This run uses the IHP SG13G2 PDK with a modified .lib file. The gates' delay, capacitance and power values were changed, so the results differ from those of the original IHP SG13G2. The other PDK files (.lef, .gds, wire RC) are unchanged.

### config.mk
export PLATFORM = ihp-sg13g2
export DESIGN_NAME = dmem_arbiter
export DESIGN_NICKNAME = d
export VERILOG_FILES = /design/src/rtl/dmem_arbiter.sv
export SDC_FILE = /design/constraint.sdc
export NUM_CORES = 1
export LEC_CHECK = 0
export BUFFER_PORTS_ARGS = -buffer_cell sg13g2_buf_2
export CAP_MARGIN = 20
export CORE_MARGIN = 25
export CORE_UTILIZATION = 30
export DETAILED_ROUTE_END_ITERATION = 16
export LIB_FILES = /design/modified/sg13g2_stdcell_typ_1p20V_25C.lib
export PLACE_DENSITY = 0.6
export SETUP_SLACK_MARGIN = 0.1
export SLEW_MARGIN = 40
export SYNTH_ARGS = -nofsm -noshare
export SYNTH_HDL_FRONTEND = slang
export SYNTH_SLANG_ARGS = --single-unit
### constraint.sdc
create_clock -name clk -period 1.12 [get_ports clk]
set_input_delay 0.056 -clock clk [delete_from_list [all_inputs] [get_ports clk]]
set_output_delay 0.056 -clock clk [all_outputs]
set_load 0.005 [all_outputs]
### src/rtl/dmem_arbiter.sv
// dmem_arbiter: two-requester front end for the single-port data memory.
// Port 0 is the core load/store path, port 1 is the debug/DMA loader.
// Grants are combinational; read data comes back registered one cycle later.

// Purpose: round-robin grant between core (port 0) and loader (port 1), with a bounded port 1 burst lock.
// Latency: grant and memory drive in the request cycle; read data and rvalid one cycle after grant.
// Backpressure: a requester holds req/we/addr/wdata until its gnt is seen; port 0 waits at most MAX_BURST contended cycles.
module dmem_arbiter #(
  parameter int ADDR_W    = 32,
  parameter int DATA_W    = 32,
  parameter int MAX_BURST = 4   // legal range 1..15
) (
  input  logic              clk,
  input  logic              reset,

  input  logic              m0_req,
  input  logic              m0_we,
  input  logic [ADDR_W-1:0] m0_addr,
  input  logic [DATA_W-1:0] m0_wdata,
  output logic              m0_gnt,
  output logic              m0_rvalid,
  output logic [DATA_W-1:0] m0_rdata,

  input  logic              m1_req,
  input  logic              m1_we,
  input  logic [ADDR_W-1:0] m1_addr,
  input  logic [DATA_W-1:0] m1_wdata,
  input  logic              m1_lock,
  output logic              m1_gnt,
  output logic              m1_rvalid,
  output logic [DATA_W-1:0] m1_rdata,

  output logic [ADDR_W-1:0] mem_addr,
  output logic [DATA_W-1:0] mem_wdata,
  output logic              mem_write,
  output logic              mem_read,
  input  logic [DATA_W-1:0] mem_rdata
);

  // Burst counter is 4 bits and saturates at 15, so the limit fits the same width.
  localparam logic [3:0] BURST_LIMIT = 4'(MAX_BURST);
  localparam logic [3:0] BURST_SAT   = 4'd15;

  // One request as presented by a requester.
  typedef struct packed {
    logic              we;
    logic [ADDR_W-1:0] addr;
    logic [DATA_W-1:0] wdata;
  } req_t;

  req_t w_m0_dat;
  req_t w_m1_dat;
  req_t w_sel_dat;

  logic w_gnt0;
  logic w_gnt1;

  // Arbitration state: who won last, whether port 1 holds a lock, and how long port 0 has been starved.
  logic       r_last_grant;
  logic [3:0] r_burst_cnt;
  logic       r_lock_active;

  // Registered read return, one set per port.
  logic              r_m0_rvalid;
  logic [DATA_W-1:0] r_m0_rdata;
  logic              r_m1_rvalid;
  logic [DATA_W-1:0] r_m1_rdata;

  assign w_m0_dat = '{we: m0_we, addr: m0_addr, wdata: m0_wdata};
  assign w_m1_dat = '{we: m1_we, addr: m1_addr, wdata: m1_wdata};

  // Grant selection: lone requester wins; under contention an unexhausted port 1 lock wins,
  // otherwise the port that did not win last time. Nothing is granted while reset is high.
  always_comb begin
    w_gnt0 = 1'b0;
    w_gnt1 = 1'b0;
    if (!reset) begin
      if (m0_req && !m1_req) begin
        w_gnt0 = 1'b1;
      end else if (m1_req && !m0_req) begin
        w_gnt1 = 1'b1;
      end else if (m0_req && m1_req) begin
        if (r_lock_active && (r_burst_cnt < BURST_LIMIT)) begin
          w_gnt1 = 1'b1;
        end else if (r_last_grant) begin
          w_gnt0 = 1'b1;
        end else begin
          w_gnt1 = 1'b1;
        end
      end
    end
  end

  // Memory drive mux: port 1 only when it holds the grant, so idle cycles present port 0's address/data.
  always_comb begin
    w_sel_dat = w_m0_dat;
    if (w_gnt1) begin
      w_sel_dat = w_m1_dat;
    end
  end

  assign m0_gnt    = w_gnt0;
  assign m1_gnt    = w_gnt1;
  assign mem_addr  = w_sel_dat.addr;
  assign mem_wdata = w_sel_dat.wdata;
  assign mem_write = (w_gnt0 &  m0_we) | (w_gnt1 &  m1_we);
  assign mem_read  = (w_gnt0 & ~m0_we) | (w_gnt1 & ~m1_we);

  // Round-robin pointer and lock flag: updated on any grant, held through idle cycles.
  always_ff @(posedge clk) begin
    if (reset) begin
      r_last_grant  <= 1'b1;  // port 0 wins the first contended cycle
      r_lock_active <= 1'b0;
    end else if (w_gnt0) begin
      r_last_grant  <= 1'b0;
      r_lock_active <= 1'b0;
    end else if (w_gnt1) begin
      r_last_grant  <= 1'b1;
      r_lock_active <= m1_lock;
    end
  end

  // Starvation counter: counts port 1 grants that port 0 sat through; any relief for port 0
  // (its own grant, or it stops asking) starts the count over.
  always_ff @(posedge clk) begin
    if (reset) begin
      r_burst_cnt <= 4'd0;
    end else if (!m0_req || w_gnt0) begin
      r_burst_cnt <= 4'd0;
    end else if (w_gnt1 && (r_burst_cnt != BURST_SAT)) begin
      r_burst_cnt <= r_burst_cnt + 4'd1;
    end
  end

  // Port 0 read return: capture memory data at the end of a read grant, pulse rvalid for one cycle.
  always_ff @(posedge clk) begin
    if (reset) begin
      r_m0_rvalid <= 1'b0;
      r_m0_rdata  <= '0;
    end else begin
      r_m0_rvalid <= w_gnt0 & ~m0_we;
      if (w_gnt0 && !m0_we) begin
        r_m0_rdata <= mem_rdata;
      end
    end
  end

  // Port 1 read return: same timing as port 0.
  always_ff @(posedge clk) begin
    if (reset) begin
      r_m1_rvalid <= 1'b0;
      r_m1_rdata  <= '0;
    end else begin
      r_m1_rvalid <= w_gnt1 & ~m1_we;
      if (w_gnt1 && !m1_we) begin
        r_m1_rdata <= mem_rdata;
      end
    end
  end

  assign m0_rvalid = r_m0_rvalid;
  assign m0_rdata  = r_m0_rdata;
  assign m1_rvalid = r_m1_rvalid;
  assign m1_rdata  = r_m1_rdata;

endmodule

### ihp-sg13g2_excerpts/config.mk
# Some lines of ihp-sg13g2/config.mk
# A value set with ?= is a default, which the design's own settings replace.
export DONT_USE_CELLS += \
sg13g2_lgcp_1 \
sg13g2_sighold \
sg13g2_slgcp_1 \
sg13g2_dfrbp_2
export CORE_MARGIN ?= 17.5
export PLACE_DENSITY ?= 0.65
export MIN_ROUTING_LAYER    ?= Metal2
export MAX_ROUTING_LAYER    ?= Metal5
### ihp-sg13g2_excerpts/tech.lef
# Some lines of ihp-sg13g2/lef/sg13g2_tech.lef
LAYER Metal2
  TYPE ROUTING ;
  DIRECTION VERTICAL ;
  PITCH 0.48 ;
  WIDTH 0.20 ;
END Metal2
LAYER Metal3
  TYPE ROUTING ;
  DIRECTION HORIZONTAL ;
  PITCH 0.42 ;
  WIDTH 0.20 ;
END Metal3
LAYER Metal4
  TYPE ROUTING ;
  DIRECTION VERTICAL ;
  PITCH 0.48 ;
  WIDTH 0.20 ;
END Metal4
LAYER Metal5
  TYPE ROUTING ;
  DIRECTION HORIZONTAL ;
  PITCH 0.42 ;
  WIDTH 0.20 ;
END Metal5
# Some lines of ihp-sg13g2/lef/sg13g2_stdcell.lef
SITE CoreSite
  CLASS CORE ;
  SIZE 0.48 BY 3.78 ;
END CoreSite
### ihp-sg13g2_excerpts/setRC.tcl
# Some lines of ihp-sg13g2/setRC.tcl
# Resistance in kohm and capacitance in pF, per um of wire. Final timing uses extracted values instead.
set_layer_rc -layer Metal2 -resistance 2.53519E-03 -capacitance 1.69121E-04
set_layer_rc -layer Metal3 -resistance 1.54329E-03 -capacitance 1.82832E-04
set_layer_rc -layer Metal4 -resistance 6.31424E-04 -capacitance 1.66454E-04
set_layer_rc -layer Metal5 -resistance 6.84051E-04 -capacitance 8.57431E-05
set_wire_rc -signal -resistance 2.07259E-03 -capacitance 1.73072E-04
set_wire_rc -clock -resistance 2.48603E-03 -capacitance 1.44812E-04
### ihp-sg13g2_excerpts/modified/cells.lib
/* modified .lib: these are not the original PDK's values */
/* Excerpt of the modified library that the flow read. It holds, for a selection of cell families,
   the type with the most total area after synthesis of the first run. It also covers part of the
   worst setup path after layout of the first run. Delay tables are given for some arcs of that
   path, cut to the rows and columns near its slews and loads. Of an arc's conditions, only those
   that set its delay on the path are kept. The other tables are samples, cut to their first index
   points. Everything else is left out. */
/* /design/modified/sg13g2_stdcell_typ_1p20V_25C.lib (modified) */
library (sg13g2_stdcell_typ_1p20V_25C) {
  delay_model : table_lookup;
  capacitive_load_unit (1,pf);
  leakage_power_unit : "1pW";
  time_unit : "1ns";
  voltage_unit : "1V";
  nom_voltage : 1.2;
  power_lut_template (POWER_7x7ds1) {
    variable_1 : input_transition_time;
    variable_2 : total_output_net_capacitance;
  }
  lu_table_template (TIMING_DELAY_7x7ds1) {
    variable_1 : input_net_transition;
    variable_2 : total_output_net_capacitance;
  }
  power_lut_template (passive_POWER_7x1ds1) {
    variable_1 : input_transition_time;
  }
  cell (sg13g2_a21oi_1) {
    area : 9.072;
    cell_leakage_power : 99.595;
    pin (Y) {
      direction : "output";
      function : "!((A1*A2)+B1)";
    }
    pin (A1) {
      direction : "input";
      capacitance : 0.0030742;
    }
    pin (A2) {
      direction : "input";
      capacitance : 0.00311048;
    }
    pin (B1) {
      direction : "input";
      capacitance : 0.00293586;
    }
  }
  cell (sg13g2_a22oi_1) {
    area : 10.8486;
    pin (Y) {
      direction : "output";
      function : "!((A1*A2)+(B1*B2))";
      timing () {
        related_pin : "B1";
        timing_sense : negative_unate;
        timing_type : combinational;
        when : "(A1 * !A2)";
        cell_fall (TIMING_DELAY_7x7ds1) {
          index_1 ("0.0186, 0.0966, 0.174");
          index_2 ("0.001, 0.0234, 0.039");
          values ( \
            "0.0302529, 0.102043, 0.15126", \
            "0.0501069, 0.130727, 0.180518", \
            "0.0621772, 0.155044, 0.207159" \
          );
        }
      }
    }
    pin (A1) {
      direction : "input";
      capacitance : 0.00316568;
    }
    pin (A2) {
      direction : "input";
      capacitance : 0.0031576;
    }
    pin (B1) {
      direction : "input";
      capacitance : 0.00309863;
    }
    pin (B2) {
      direction : "input";
      capacitance : 0.0030757;
    }
  }
  cell (sg13g2_and2_1) {
    area : 9.072;
    cell_leakage_power : 119.721;
    pin (X) {
      direction : "output";
      function : "(A*B)";
      timing () {
        related_pin : "A";
        timing_sense : positive_unate;
        timing_type : combinational;
        cell_rise (TIMING_DELAY_7x7ds1) {
          index_1 ("0.0186, 0.0966, 0.174");
          index_2 ("0.001, 0.0234, 0.039");
          values ( \
            "0.0437563, 0.0891541, 0.117998", \
            "0.0650016, 0.111042, 0.139836", \
            "0.0789433, 0.125529, 0.154472" \
          );
        }
      }
    }
    pin (A) {
      direction : "input";
      capacitance : 0.0031782;
    }
    pin (B) {
      direction : "input";
      capacitance : 0.00317015;
    }
  }
  cell (sg13g2_buf_2) {
    area : 9.072;
    pin (X) {
      direction : "output";
      function : "A";
      timing () {
        related_pin : "A";
        timing_sense : positive_unate;
        timing_type : combinational;
        cell_rise (TIMING_DELAY_7x7ds1) {
          index_1 ("0.0186, 0.0966, 0.174");
          index_2 ("0.001, 0.0468");
          values ( \
            "0.0470974, 0.10601", \
            "0.0785471, 0.138367", \
            "0.0988957, 0.15996" \
          );
        }
      }
    }
    pin (A) {
      direction : "input";
      capacitance : 0.00295976;
    }
  }
  cell (sg13g2_buf_8) {
    area : 23.5872;
    cell_leakage_power : 838.155;
    pin (X) {
      direction : "output";
      function : "A";
      timing () {
        related_pin : "A";
        timing_sense : positive_unate;
        timing_type : combinational;
        cell_rise (TIMING_DELAY_7x7ds1) {
          index_1 ("0.0186, 0.0966, 0.174");
          index_2 ("0.001, 0.1872");
          values ( \
            "0.0469311, 0.108117", \
            "0.0786899, 0.140864", \
            "0.0993518, 0.163175" \
          );
        }
      }
    }
    pin (A) {
      direction : "input";
      capacitance : 0.00967933;
    }
  }
  cell (sg13g2_dfrbpq_1) {
    area : 48.9888;
    cell_leakage_power : 556.462;
    pin (Q) {
      direction : "output";
      function : "IQ";
    }
    pin (CLK) {
      direction : "input";
      capacitance : 0.00285277;
      internal_power () {
        rise_power (passive_POWER_7x1ds1) {
          index_1 ("0.0186, 0.0966");
          values ( \
            "0.00718042, 0.00692933" \
          );
        }
      }
    }
    pin (D) {
      direction : "input";
      capacitance : 0.00146221;
    }
    pin (RESET_B) {
      direction : "input";
      capacitance : 0.00523926;
    }
    ff (IQ,IQN) {
      clear : "RESET_B'";
      clocked_on : "CLK";
      next_state : "D";
    }
  }
  cell (sg13g2_dfrbpq_2) {
    area : 50.8032;
    pin (Q) {
      direction : "output";
      function : "IQ";
      timing () {
        related_pin : "CLK";
        timing_sense : non_unate;
        timing_type : rising_edge;
        cell_rise (TIMING_DELAY_7x7ds1) {
          index_1 ("0.0186, 0.0966");
          index_2 ("0.001, 0.0468, 0.078");
          values ( \
            "0.175853, 0.251207, 0.296944", \
            "0.215279, 0.290624, 0.336327" \
          );
        }
      }
    }
    pin (CLK) {
      direction : "input";
      capacitance : 0.00286243;
    }
    pin (D) {
      direction : "input";
      capacitance : 0.00146598;
    }
    pin (RESET_B) {
      direction : "input";
      capacitance : 0.00528464;
    }
    ff (IQ,IQN) {
      clear : "RESET_B'";
      clocked_on : "CLK";
      next_state : "D";
    }
  }
  cell (sg13g2_inv_1) {
    area : 5.4432;
    cell_leakage_power : 111.516;
    pin (Y) {
      direction : "output";
      function : "!(A)";
      timing () {
        related_pin : "A";
        timing_sense : negative_unate;
        timing_type : combinational;
        cell_rise (TIMING_DELAY_7x7ds1) {
          index_1 ("0.0186, 0.0966");
          index_2 ("0.001, 0.0234, 0.039");
          values ( \
            "0.0205647, 0.0848969, 0.128137", \
            "0.0398334, 0.127379, 0.172342" \
          );
        }
      }
    }
    pin (A) {
      direction : "input";
      capacitance : 0.00318287;
    }
  }
  cell (sg13g2_mux2_1) {
    area : 18.144;
    cell_leakage_power : 206.925;
    pin (X) {
      direction : "output";
      function : "(!S*A0)+(S*A1)";
      timing () {
        related_pin : "S";
        timing_sense : negative_unate;
        timing_type : combinational;
        when : "(A0 * !A1)";
        cell_fall (TIMING_DELAY_7x7ds1) {
          index_1 ("0.0186, 0.0966");
          index_2 ("0.001, 0.0234");
          values ( \
            "0.166328, 0.245621", \
            "0.20639, 0.285596" \
          );
        }
      }
      internal_power () {
        related_pin : "S";
        rise_power (POWER_7x7ds1) {
          index_1 ("0.0186, 0.0966, 0.174");
          index_2 ("0.001, 0.0234, 0.039");
          values ( \
            "0.00671681, 0.00699845, 0.0070188", \
            "0.00664922, 0.00691658, 0.0069598", \
            "0.00662613, 0.0068411, 0.00688668" \
          );
        }
      }
    }
    pin (A0) {
      direction : "input";
      capacitance : 0.00369813;
    }
    pin (A1) {
      direction : "input";
      capacitance : 0.00383653;
    }
    pin (S) {
      direction : "input";
      capacitance : 0.00671691;
    }
  }
  cell (sg13g2_nand2b_1) {
    area : 9.072;
    cell_leakage_power : 141.48;
    pin (Y) {
      direction : "output";
      function : "!(!A_N*B)";
      timing () {
        related_pin : "A_N";
        timing_sense : positive_unate;
        timing_type : combinational;
        cell_rise (TIMING_DELAY_7x7ds1) {
          index_1 ("0.0186, 0.0966");
          index_2 ("0.001, 0.0234, 0.039");
          values ( \
            "0.0474018, 0.106982, 0.146586", \
            "0.0777514, 0.137851, 0.177626" \
          );
        }
      }
    }
    pin (A_N) {
      direction : "input";
      capacitance : 0.00280272;
    }
    pin (B) {
      direction : "input";
      capacitance : 0.00378171;
    }
  }
  cell (sg13g2_nor2_2) {
    area : 10.8864;
    pin (Y) {
      direction : "output";
      function : "!(A+B)";
      timing () {
        related_pin : "B";
        timing_sense : negative_unate;
        timing_type : combinational;
        cell_rise (TIMING_DELAY_7x7ds1) {
          index_1 ("0.0186, 0.0966");
          index_2 ("0.001, 0.0234, 0.039");
          values ( \
            "0.0382049, 0.12216, 0.178319", \
            "0.0634494, 0.163888, 0.221308" \
          );
        }
      }
    }
    pin (A) {
      direction : "input";
      capacitance : 0.00824071;
    }
    pin (B) {
      direction : "input";
      capacitance : 0.00795813;
    }
  }
  cell (sg13g2_nor2b_1) {
    area : 9.072;
    cell_leakage_power : 222.741;
    pin (Y) {
      direction : "output";
      function : "!(A+!B_N)";
      internal_power () {
        related_pin : "B_N";
        rise_power (POWER_7x7ds1) {
          index_1 ("0.0186, 0.0966");
          index_2 ("0.001, 0.0234");
          values ( \
            "0.00327438, 0.0033999", \
            "0.00319961, 0.00336028" \
          );
        }
      }
    }
    pin (A) {
      direction : "input";
      capacitance : 0.00415134;
    }
    pin (B_N) {
      direction : "input";
      capacitance : 0.00321762;
    }
  }
  cell (sg13g2_or2_1) {
    area : 9.072;
    cell_leakage_power : 114.895;
    pin (X) {
      direction : "output";
      function : "(A+B)";
      timing () {
        related_pin : "A";
        timing_sense : positive_unate;
        timing_type : combinational;
        cell_rise (TIMING_DELAY_7x7ds1) {
          index_1 ("0.0186, 0.0966");
          index_2 ("0.001, 0.0234, 0.039");
          values ( \
            "0.065949, 0.143139, 0.193956", \
            "0.109431, 0.187233, 0.238111" \
          );
        }
      }
    }
    pin (A) {
      direction : "input";
      capacitance : 0.00249344;
    }
    pin (B) {
      direction : "input";
      capacitance : 0.00232009;
    }
  }
  cell (sg13g2_tiehi) {
    area : 7.2576;
    cell_leakage_power : 88.2605;
    pin (L_HI) {
      direction : "output";
      function : "1";
    }
  }
}
Results with the modified .lib:
### Use of the excerpt's cells after synthesis of the first run

Cells by type:

| library cell | count | area of all instances (µm²) |
|---|---|---|
| dfrbpq_1 | 72 | 3527.2 |
| mux2_1 | 97 | 1760.0 |
| nor2b_1 | 67 | 607.8 |
| a21oi_1 | 39 | 353.8 |
| nand2b_1 | 35 | 317.5 |
| buf_8 | 7 | 165.1 |
| buf_2 | 5 | 45.4 |
| inv_1 | 5 | 27.2 |
| nor2_2 | 2 | 21.8 |
| a22oi_1 | 1 | 10.8 |
| and2_1 | 1 | 9.1 |
| or2_1 | 1 | 9.1 |
| tiehi | 1 | 7.3 |
| other types (8) | 65 | 531.6 |
| all cells | 398 | 7393.6 |

### Worst setup path after layout of the first run, arc by arc

With extracted wires. A load is pins plus wire; the timer also models wire resistance, so a delay can differ from the table's value at that load.

| launch | value |
|---|---|
| kind | register -> output |
| launch clock arrival | 0.2542 ns |

Arc by arc:

| library cell | arc | edges | input wire delay (ns) | input transition (ns) | fanout | load capacitance (pF) | cell delay (ns) | arrival at the output (ns) |
|---|---|---|---|---|---|---|---|---|
| dfrbpq_2 | CLK -> Q | rise -> rise | 0.0000 | 0.0227 | 2 | 0.0092 | 0.1913 | 0.4456 |
| nor2b_2 | B_N -> Y | rise -> rise | 0.0001 | 0.0350 | 2 | 0.0079 | 0.1314 | 0.5771 |
| a22oi_1 | B1 -> Y | rise -> fall | 0.0001 | 0.0662 | 2 | 0.0124 | 0.0817 | 0.6588 |
| nor2_2 | B -> Y | fall -> rise | 0.0001 | 0.0755 | 1 | 0.0116 | 0.1021 | 0.7611 |
| buf_8 | A -> X | rise -> rise | 0.0001 | 0.0880 | 4 | 0.0573 | 0.0933 | 0.8545 |
| buf_8 | A -> X | rise -> rise | 0.0014 | 0.0360 | 8 | 0.0397 | 0.0665 | 0.9224 |
| buf_2 | A -> X | rise -> rise | 0.0006 | 0.0274 | 2 | 0.0162 | 0.0702 | 0.9933 |
| mux2_1 | S -> X | rise -> fall | 0.0001 | 0.0365 | 1 | 0.0054 | 0.1912 | 1.1846 |
| buf_2 | A -> X | fall -> fall | 0.0001 | 0.0489 | 1 | 0.0140 | 0.0779 | 1.2626 |

| at the end point | value |
|---|---|
| arrival | 1.2628 ns |
| data required time | 1.0640 ns |
| setup slack | -0.1988 ns |

Results with the modified .lib:
==> reports/qor.yml, run 1 <==
logic_synthesis:
  post_synth.cell_area_avg_um2: 18.58
  synth_ff_type: "sg13g2_dfrbpq_1"
  cell_taking_the_most_area_after_synthesis: "sg13g2_dfrbpq_1"
  distinct_cell_type_count_of_the_synthesized_netlist: 21
  synthDominantCellAreaShare: 0.4771
  most_frequently_used_cell_type_in_the_post_synthesis_netlist: "sg13g2_mux2_1"
  synth.ff_latch_count: 72
  syn-instance-count: 398
  synth.cell_area_um2: 7394
  yosysWarningCount: 1
  synth.top_cells.by_count: "sg13g2_mux2_1, sg13g2_dfrbpq_1, sg13g2_nor2b_1, sg13g2_a21oi_1"
  post_synth_main_area_contributors: "sg13g2_dfrbpq_1, sg13g2_mux2_1, sg13g2_nor2b_1, sg13g2_a21oi_1, sg13g2_nand2b_1"
  synth_seq_area_share: 0.4771
layout:
  post-route-util: 0.5580
  n_antenna_cell: 0
  ff_latch_area_um2: 3529
  multi_input_comb_area_um2: 3627
  post_route_cells_drive_above_1_share: 0.4746
  num-nets-final: 1046
  fill_cells: 1330
  areaGrowthSynthToFinish_pct: 83.02
placement:
  portBuffers: 300
  place_hpwl_um: 23020
  post-place-ws_ns: -0.009458
  gpl.final_weighted_congestion: 0.7015
detailed_routing:
  number_of_optimization_iterations_in_the_first_detailed_route_pass: 4
  detail_route.vias_per_cell: 4.985
  wirelength_um: 27640
  detailedRoute.firstIterationViolations: 157
  detailroute.wirelength.metal4_um: 652
  wl_metal3_um: 11250
  postRouteAntennaNets: 0
  avgRoutedWirePerCell_um: 31.23
  route.vias.total: 4412
  remaining_drc_errors: 0
  wirelength_metal2_um: 15730
floorplan:
  chipWidth_um: 207.0
  dieHeight_um: 207.0
  initial_core_util: 0.3049
  boundaryPins: 301
  floorplan.core_area_um2: 24250
  placementRows: 41
  tap-cell-count: 0
  die_area_um2: 42840
min_path:
  hold_path_cell_cnt: 3
  worst_hold_path_type: "input pin to flip-flop"
  worst_hold_path.endpoint: "r_lock_active"
  worst_hold_startpoint: "m1_lock"
timing:
  hold_viol_final: 0
  worst_slack_ns: -0.1988
  skew_ns: 0.003350
  number_of_max_fanout_violations_in_the_final_report: 1
  fmax_mhz: 758.3
  slew_headroom: 0.9197
  finalCriticalPeriod_ns: 1.319
  setup-violations-final: 99
  timing_max_transition_violations_final: 0
  tightest_slew_ns: 0.2013
  rsz0062_at_grt: "yes"
  final_period_util: 1.178
cts:
  clock_sink_count: 72
  tritoncts: "built"
  clk-insertion-delay-late_ns: 0.25
  clkSlewWorstSetupHoldPaths_ns: 0.02
  ctsRootBufferMaster: "sg13g2_buf_8"
  htreeDepth: 4
  cts_inserted_buffers: 17
  cts.path.max_buffers: 2
setup_path:
  worstRegToRegCells: 11
  worst-path-buf-inv: 4
  timing.rr.start: "r_lock_active"
  cp_top_family: "buffers and inverters"
  timing.critical_path.from_type: "flip-flop"
  crit_arrival_ns: 1.26
  worst_path_maximum_fanout: 8
  timing.critical_path.cells: "nor2b_2, a22oi_1, nor2_2, buf_8, buf_8, buf_2, mux2_1, buf_2"
  cp_data_required_time_ns: 1.06
  worst_setup_end_kind: "primary output"
  worstSetupPathType: "flip-flop to primary output"
  worstReg2RegEnd: "m1_rdata[0]"
  cpPeakStageDelay_ns: 0.19
  worst_case_register_to_register_setup_slack_ns: -0.15
  critical_path_slowest_stage_cell: "sg13g2_dfrbpq_2"
global_routing:
  global_route.usage.total: 0.08229
  grt_pass1_wl_um: 37920
  first_global_vias: 4691
  grt_max_degree: 17
  grt_overflow: 0
  antenna_found_initial: 0
status:
  violations: "fanout limit, setup timing"
  outcome: "complete, but fails checks"
job:
  cap_violations: 0
pwr:
  power.leakage_nw: 1134
  peakVddDrop_mv: 24.33
  power_density_nw_per_um2: 430.9
[kinds of logic (layout without fill, tap and decap cells)]
group / count (synthesis) / count (layout) / synth area share
compound gates: 41 / 41 / 0.05128
buf+inv: 35 / 451 / 0.05374
flops: 72 / 72 / 0.4771
mux: 97 / 97 / 0.2380
other cells: 1 / 72 / 0.0009816
simple gates: 152 / 152 / 0.1789
[cells in the final DEF, fill, tap and decap left out, drive strengths merged, types with 5 or more instances in the layout]
cell type    instances
a21oi               39
buf                412
dfrbpq              72
dlygate4sd3         34
inv                  5
mux2                97
nand2               35
nand2b              35
nor2b               69
tiehi               72
[where the power goes]
group | internal, mW | switching (mW)
clock | 1.36 | 0.967
sequential | 2.36 | 0.0396
combinational | 0.574 | 0.533
total | 4.29 | 1.54
[final cells by class]
type                            count  area share
Clock buffer                       25     0.06074
Inverter                            5    0.002011
Multi-Input combinational cell    290      0.2680
Sequential cell                    72      0.2608
Tie cell                           72     0.03862
Timing Repair Buffer              421      0.3698
[per-stage QoR]
| step | std cells | cell area, µm² | total power [mW] | TNS (ns) | hold slack [ns] |
|---|---|---|---|---|---|
| final | 885 | 13530 | 5.831 | -15.32 | 0.1059 |
| after global placement | 806 | 11130 | 3.302 | 0 | 0.1977 |
| after floorplan | 469 | 7909 | 2.829 | 0 | 0.1155 |
| after detailed placement | 806 | 11130 | 3.316 | -0.02549 | 0.1970 |
| after CTS | 871 | 12950 | 5.817 | -15.92 | 0.08702 |
| after global routing | 885 | 13530 | 6.102 | -22.87 | 0.08647 |
[flip-flops by register name (all words and copies together) (netlist names)]
| register | cells |
|---|---|
| m0_rdata | 32 |
| r_burst_cnt | 4 |
| r_lock_active | 1 |
| r_last_grant | 1 |
| m1_rdata | 32 |
| m1_rvalid | 1 |
| m0_rvalid | 1 |
[worst max-delay path by stage]
stage             startpoint       endpoint  slack (ns)  cells past startpoint
3_3_place_gp   r_lock_active   m1_rdata[23]        0.01                      7
6_report       r_lock_active  mem_wdata[26]       -0.20                      8
2_1_floorplan  r_lock_active   m1_rdata[10]        0.08                      6
3_5_place_dp   r_lock_active   m1_rdata[23]      -0.009                      7
4_1_cts        r_lock_active  mem_wdata[15]       -0.25                      8
5_1_grt        r_lock_active  mem_wdata[15]       -0.28                      8
[repair_timing]
item	4_1_cts	5_1_grt
cloned	0	0
endpoints found under the hold margin	34	0
setup buffers	6	14
pin swaps	23	17
resized for setup	49	58
endpoints found under the setup margin	125	136
hold buffers	34	0
[routing by layer]
metal / vias to the layer above / track usage / part of all wire
Metal4: 0 / 0.002179 / 0.024
Metal1: 2289 / - / -
Metal2: 2046 / 0.2160 / 0.57
Metal3: 77 / 0.1216 / 0.41
Metal5: - / 0 / 0
[worst min-delay path, delay by kind of cell]
family	cells	cell delay [ns]
simple gates	1	0.09
mux	1	0.13
buf+inv	1	0.05
No activity file was read; power rests on OpenSTA's default activity.
==> run 2: changes to the inputs <==
--- a/config.mk
+++ b/config.mk
@@ -7,11 +7,13 @@
 export LEC_CHECK = 0
 export BUFFER_PORTS_ARGS = -buffer_cell sg13g2_buf_2
 export CAP_MARGIN = 20
+export CELL_PAD_IN_SITES_DETAIL_PLACEMENT = 1
+export CELL_PAD_IN_SITES_GLOBAL_PLACEMENT = 1
 export CORE_MARGIN = 25
 export CORE_UTILIZATION = 30
 export DETAILED_ROUTE_END_ITERATION = 16
 export LIB_FILES = /design/modified/sg13g2_stdcell_typ_1p20V_25C.lib
-export PLACE_DENSITY = 0.6
+export PLACE_DENSITY = 0.76
 export SETUP_SLACK_MARGIN = 0.1
 export SLEW_MARGIN = 40
 export SYNTH_ARGS = -nofsm -noshare
Results with the modified .lib:
==> run 2 against run 1 <==
  * The run still ends with fanout limit, setup timing unresolved
  * Final cell count is 0.23% lower
  * Via count increased by 2.6%
  * Global-route usage is 1.7 points higher
  * Sequential share of layout area shrank 0.38 points
  * Sequential power barely moved
  * Fmax decreased by 3.6%
  * Final area up 1.5%
  * Critical path depth unchanged
  * Count of clock-buffer cells in the layout is the same
  * Critical endpoint is now mem_wdata[27]
  * Largest power group unchanged
==> reports/qor.yml, run 2 (same netlist as run 1, synthesis figures left out) <==
pwr:
  internal_power_mw: 4.309
  peakVddDrop_mv: 16.31
  power_switching_mw: 1.601
  power.share.combinational: 0.200
  power_switching_share: 0.2709
  power_density_nw_per_um2: 430.5
  clock_power_share: 0.394
  power.leakage_nw: 1002
  sequential_fraction_of_design_power: 0.406
cts:
  clkSlewWorstSetupHoldPaths_ns: 0.02
  tritoncts: "built"
  cts_inserted_buffers: 17
  ctsRootBufferMaster: "sg13g2_buf_8"
  cts.path.max_buffers: 2
  clk-insertion-delay-late_ns: 0.26
  htreeDepth: 4
  clock_sink_count: 72
detailed_routing:
  detailedRoute.firstIterationViolations: 225
  number_of_optimization_iterations_in_the_first_detailed_route_pass: 4
  avgRoutedWirePerCell_um: 37.72
  route.vias.total: 4526
  remaining_drc_errors: 0
  wirelength_um: 33300
  postRouteAntennaNets: 0
  detail_route.vias_per_cell: 5.126
setup_path:
  worstSetupPathType: "flip-flop to primary output"
  cp_top_family: "buffers and inverters"
  critical_path_slowest_stage_cell: "sg13g2_dfrbpq_2"
  worst_setup_end_kind: "primary output"
  worst_path_maximum_fanout: 8
  cp_common_cell: "sg13g2_buf_8"
  cpPeakStageDelay_ns: 0.20
  worstReg2RegEnd: "m1_rdata[10]"
  timing.critical_path.from_type: "flip-flop"
  cp_data_required_time_ns: 1.06
  timing.critical_path.cells: "nor2b_2, a22oi_1, nor2_2, buf_8, buf_1, buf_8, mux2_1, buf_2"
  worst_case_register_to_register_setup_slack_ns: -0.16
  crit_arrival_ns: 1.31
  worstRegToRegCells: 10
  timing.rr.start: "r_lock_active"
  worst-path-buf-inv: 4
timing:
  fmax_mhz: 731.1
  rsz0062_at_grt: "yes"
  skew_ns: 0.002910
  tightest_slew_ns: 0.1987
  setup-violations-final: 101
  slew_headroom: 0.9208
  min_hold_slack_ns: 0.02847
  timing_max_transition_violations_final: 0
  final_period_util: 1.221
  hold_viol_final: 0
  worst_slack_ns: -0.2477
  finalCriticalPeriod_ns: 1.368
  number_of_max_fanout_violations_in_the_final_report: 1
floorplan:
  chipWidth_um: 207.0
  tap-cell-count: 0
  boundaryPins: 301
  floorplan.core_area_um2: 24250
  dieHeight_um: 207.0
  placementRows: 41
  initial_core_util: 0.3049
  die_area_um2: 42840
layout:
  fill_cells: 1572
  post_route_cells_drive_above_1_share: 0.4813
  post-route-util: 0.5663
  layout_commonest_cell: "sg13g2_buf_2"
  mostFrequentLayoutCells: "sg13g2_buf_2, sg13g2_mux2_1, sg13g2_tiehi, sg13g2_dfrbpq_1, sg13g2_nor2b_1"
  areaGrowthSynthToFinish_pct: 85.74
  num-nets-final: 1044
  n_antenna_cell: 0
global_routing:
  grt_pass1_wl_um: 44590
  antenna_found_initial: 0
  grt_max_degree: 17
  grt_overflow: 0
  first_global_vias: 4918
  global_route.usage.total: 0.09906
placement:
  place_hpwl_um: 26640
  portBuffers: 300
  gpl.final_weighted_congestion: 0.6773
min_path:
  worst_hold_startpoint: "reset"
  worst_hold_path_type: "input pin to flip-flop"
  hold_path_cell_cnt: 3
  worst_hold_path.endpoint: "r_last_grant"
status:
  violations: "fanout limit, setup timing"
  outcome: "complete, but fails checks"
job:
  cap_violations: 0
[run 2: final cells by class]
cell class | instances | area (µm²) | share of cell area
Multi-Input combinational cell | 290 | 3611 | 0.2629
Tie cell | 72 | 522.5 | 0.03805
Inverter | 5 | 27.22 | 0.001982
Clock buffer | 25 | 821.9 | 0.05985
Sequential cell | 72 | 3529 | 0.2570
Timing Repair Buffer | 419 | 5222 | 0.3802
[run 2: per-layer routing]
| metal | wire, µm | GRT usage |
|---|---|---|
| Metal2 | 20150 | 0.2773 |
| Metal3 | 11620 | 0.1292 |
| Metal4 | 1529 | 0.007264 |
| Metal5 | 0 | 0 |
[run 2: tightest hold or removal path: stages]
cell and delay [ns]:
sg13g2_buf_2 0.09, sg13g2_a21oi_1 0.05, sg13g2_nand2_1 0.05
[run 2: worst max path at each step]
stage	depth (start not counted)	end	slack (ns)	from
final	8	mem_wdata[27]	-0.25	r_lock_active
after global routing	8	mem_addr[10]	-0.33	r_lock_active
after CTS	8	mem_addr[21]	-0.26	r_lock_active
after detailed placement	7	mem_wdata[27]	-0.02	r_lock_active
after global placement	7	mem_wdata[27]	0.03	r_lock_active
after floorplan	6	m1_rdata[10]	0.08	r_lock_active
[run 2: power by group through the flow]
| stage | sequential [mW] | combinational (mW) | clock [mW] |
|---|---|---|---|
| 6_report | 2.40 | 1.18 | 2.33 |
| 5_1_grt | 2.41 | 1.27 | 2.50 |
| 4_1_cts | 2.40 | 1.09 | 2.39 |
| 3_5_place_dp | 2.41 | 0.929 | 0 |
| 3_3_place_gp | 2.41 | 0.904 | 0 |
| 2_1_floorplan | 2.40 | 0.424 | 0 |
[run 2: through the flow]
step                TNS (ns)  setup WS, ns  power (mW)  std cells  instance area [µm²]
global route          -25.10       -0.3276       6.177        883                13730
CTS                   -15.77       -0.2572       5.875        872                13230
detailed placement  -0.05693      -0.02212       3.343        799                11060
global placement           0       0.02665       3.312        799                11060
finish                -17.15       -0.2477       5.912        883                13730
floorplan                  0       0.08291       2.829        469                 7909
[run 2: what timing repair did]
| action | 4_1_cts | 5_1_grt |
|---|---|---|
| endpoints found under the hold margin | 35 | 1 |
| cloned | 0 | 0 |
| setup endpoints to repair | 102 | 134 |
| setup buffers | 14 | 10 |
| pin swaps | 20 | 6 |
| hold buffers | 34 | 1 |
| gates resized for setup | 74 | 48 |
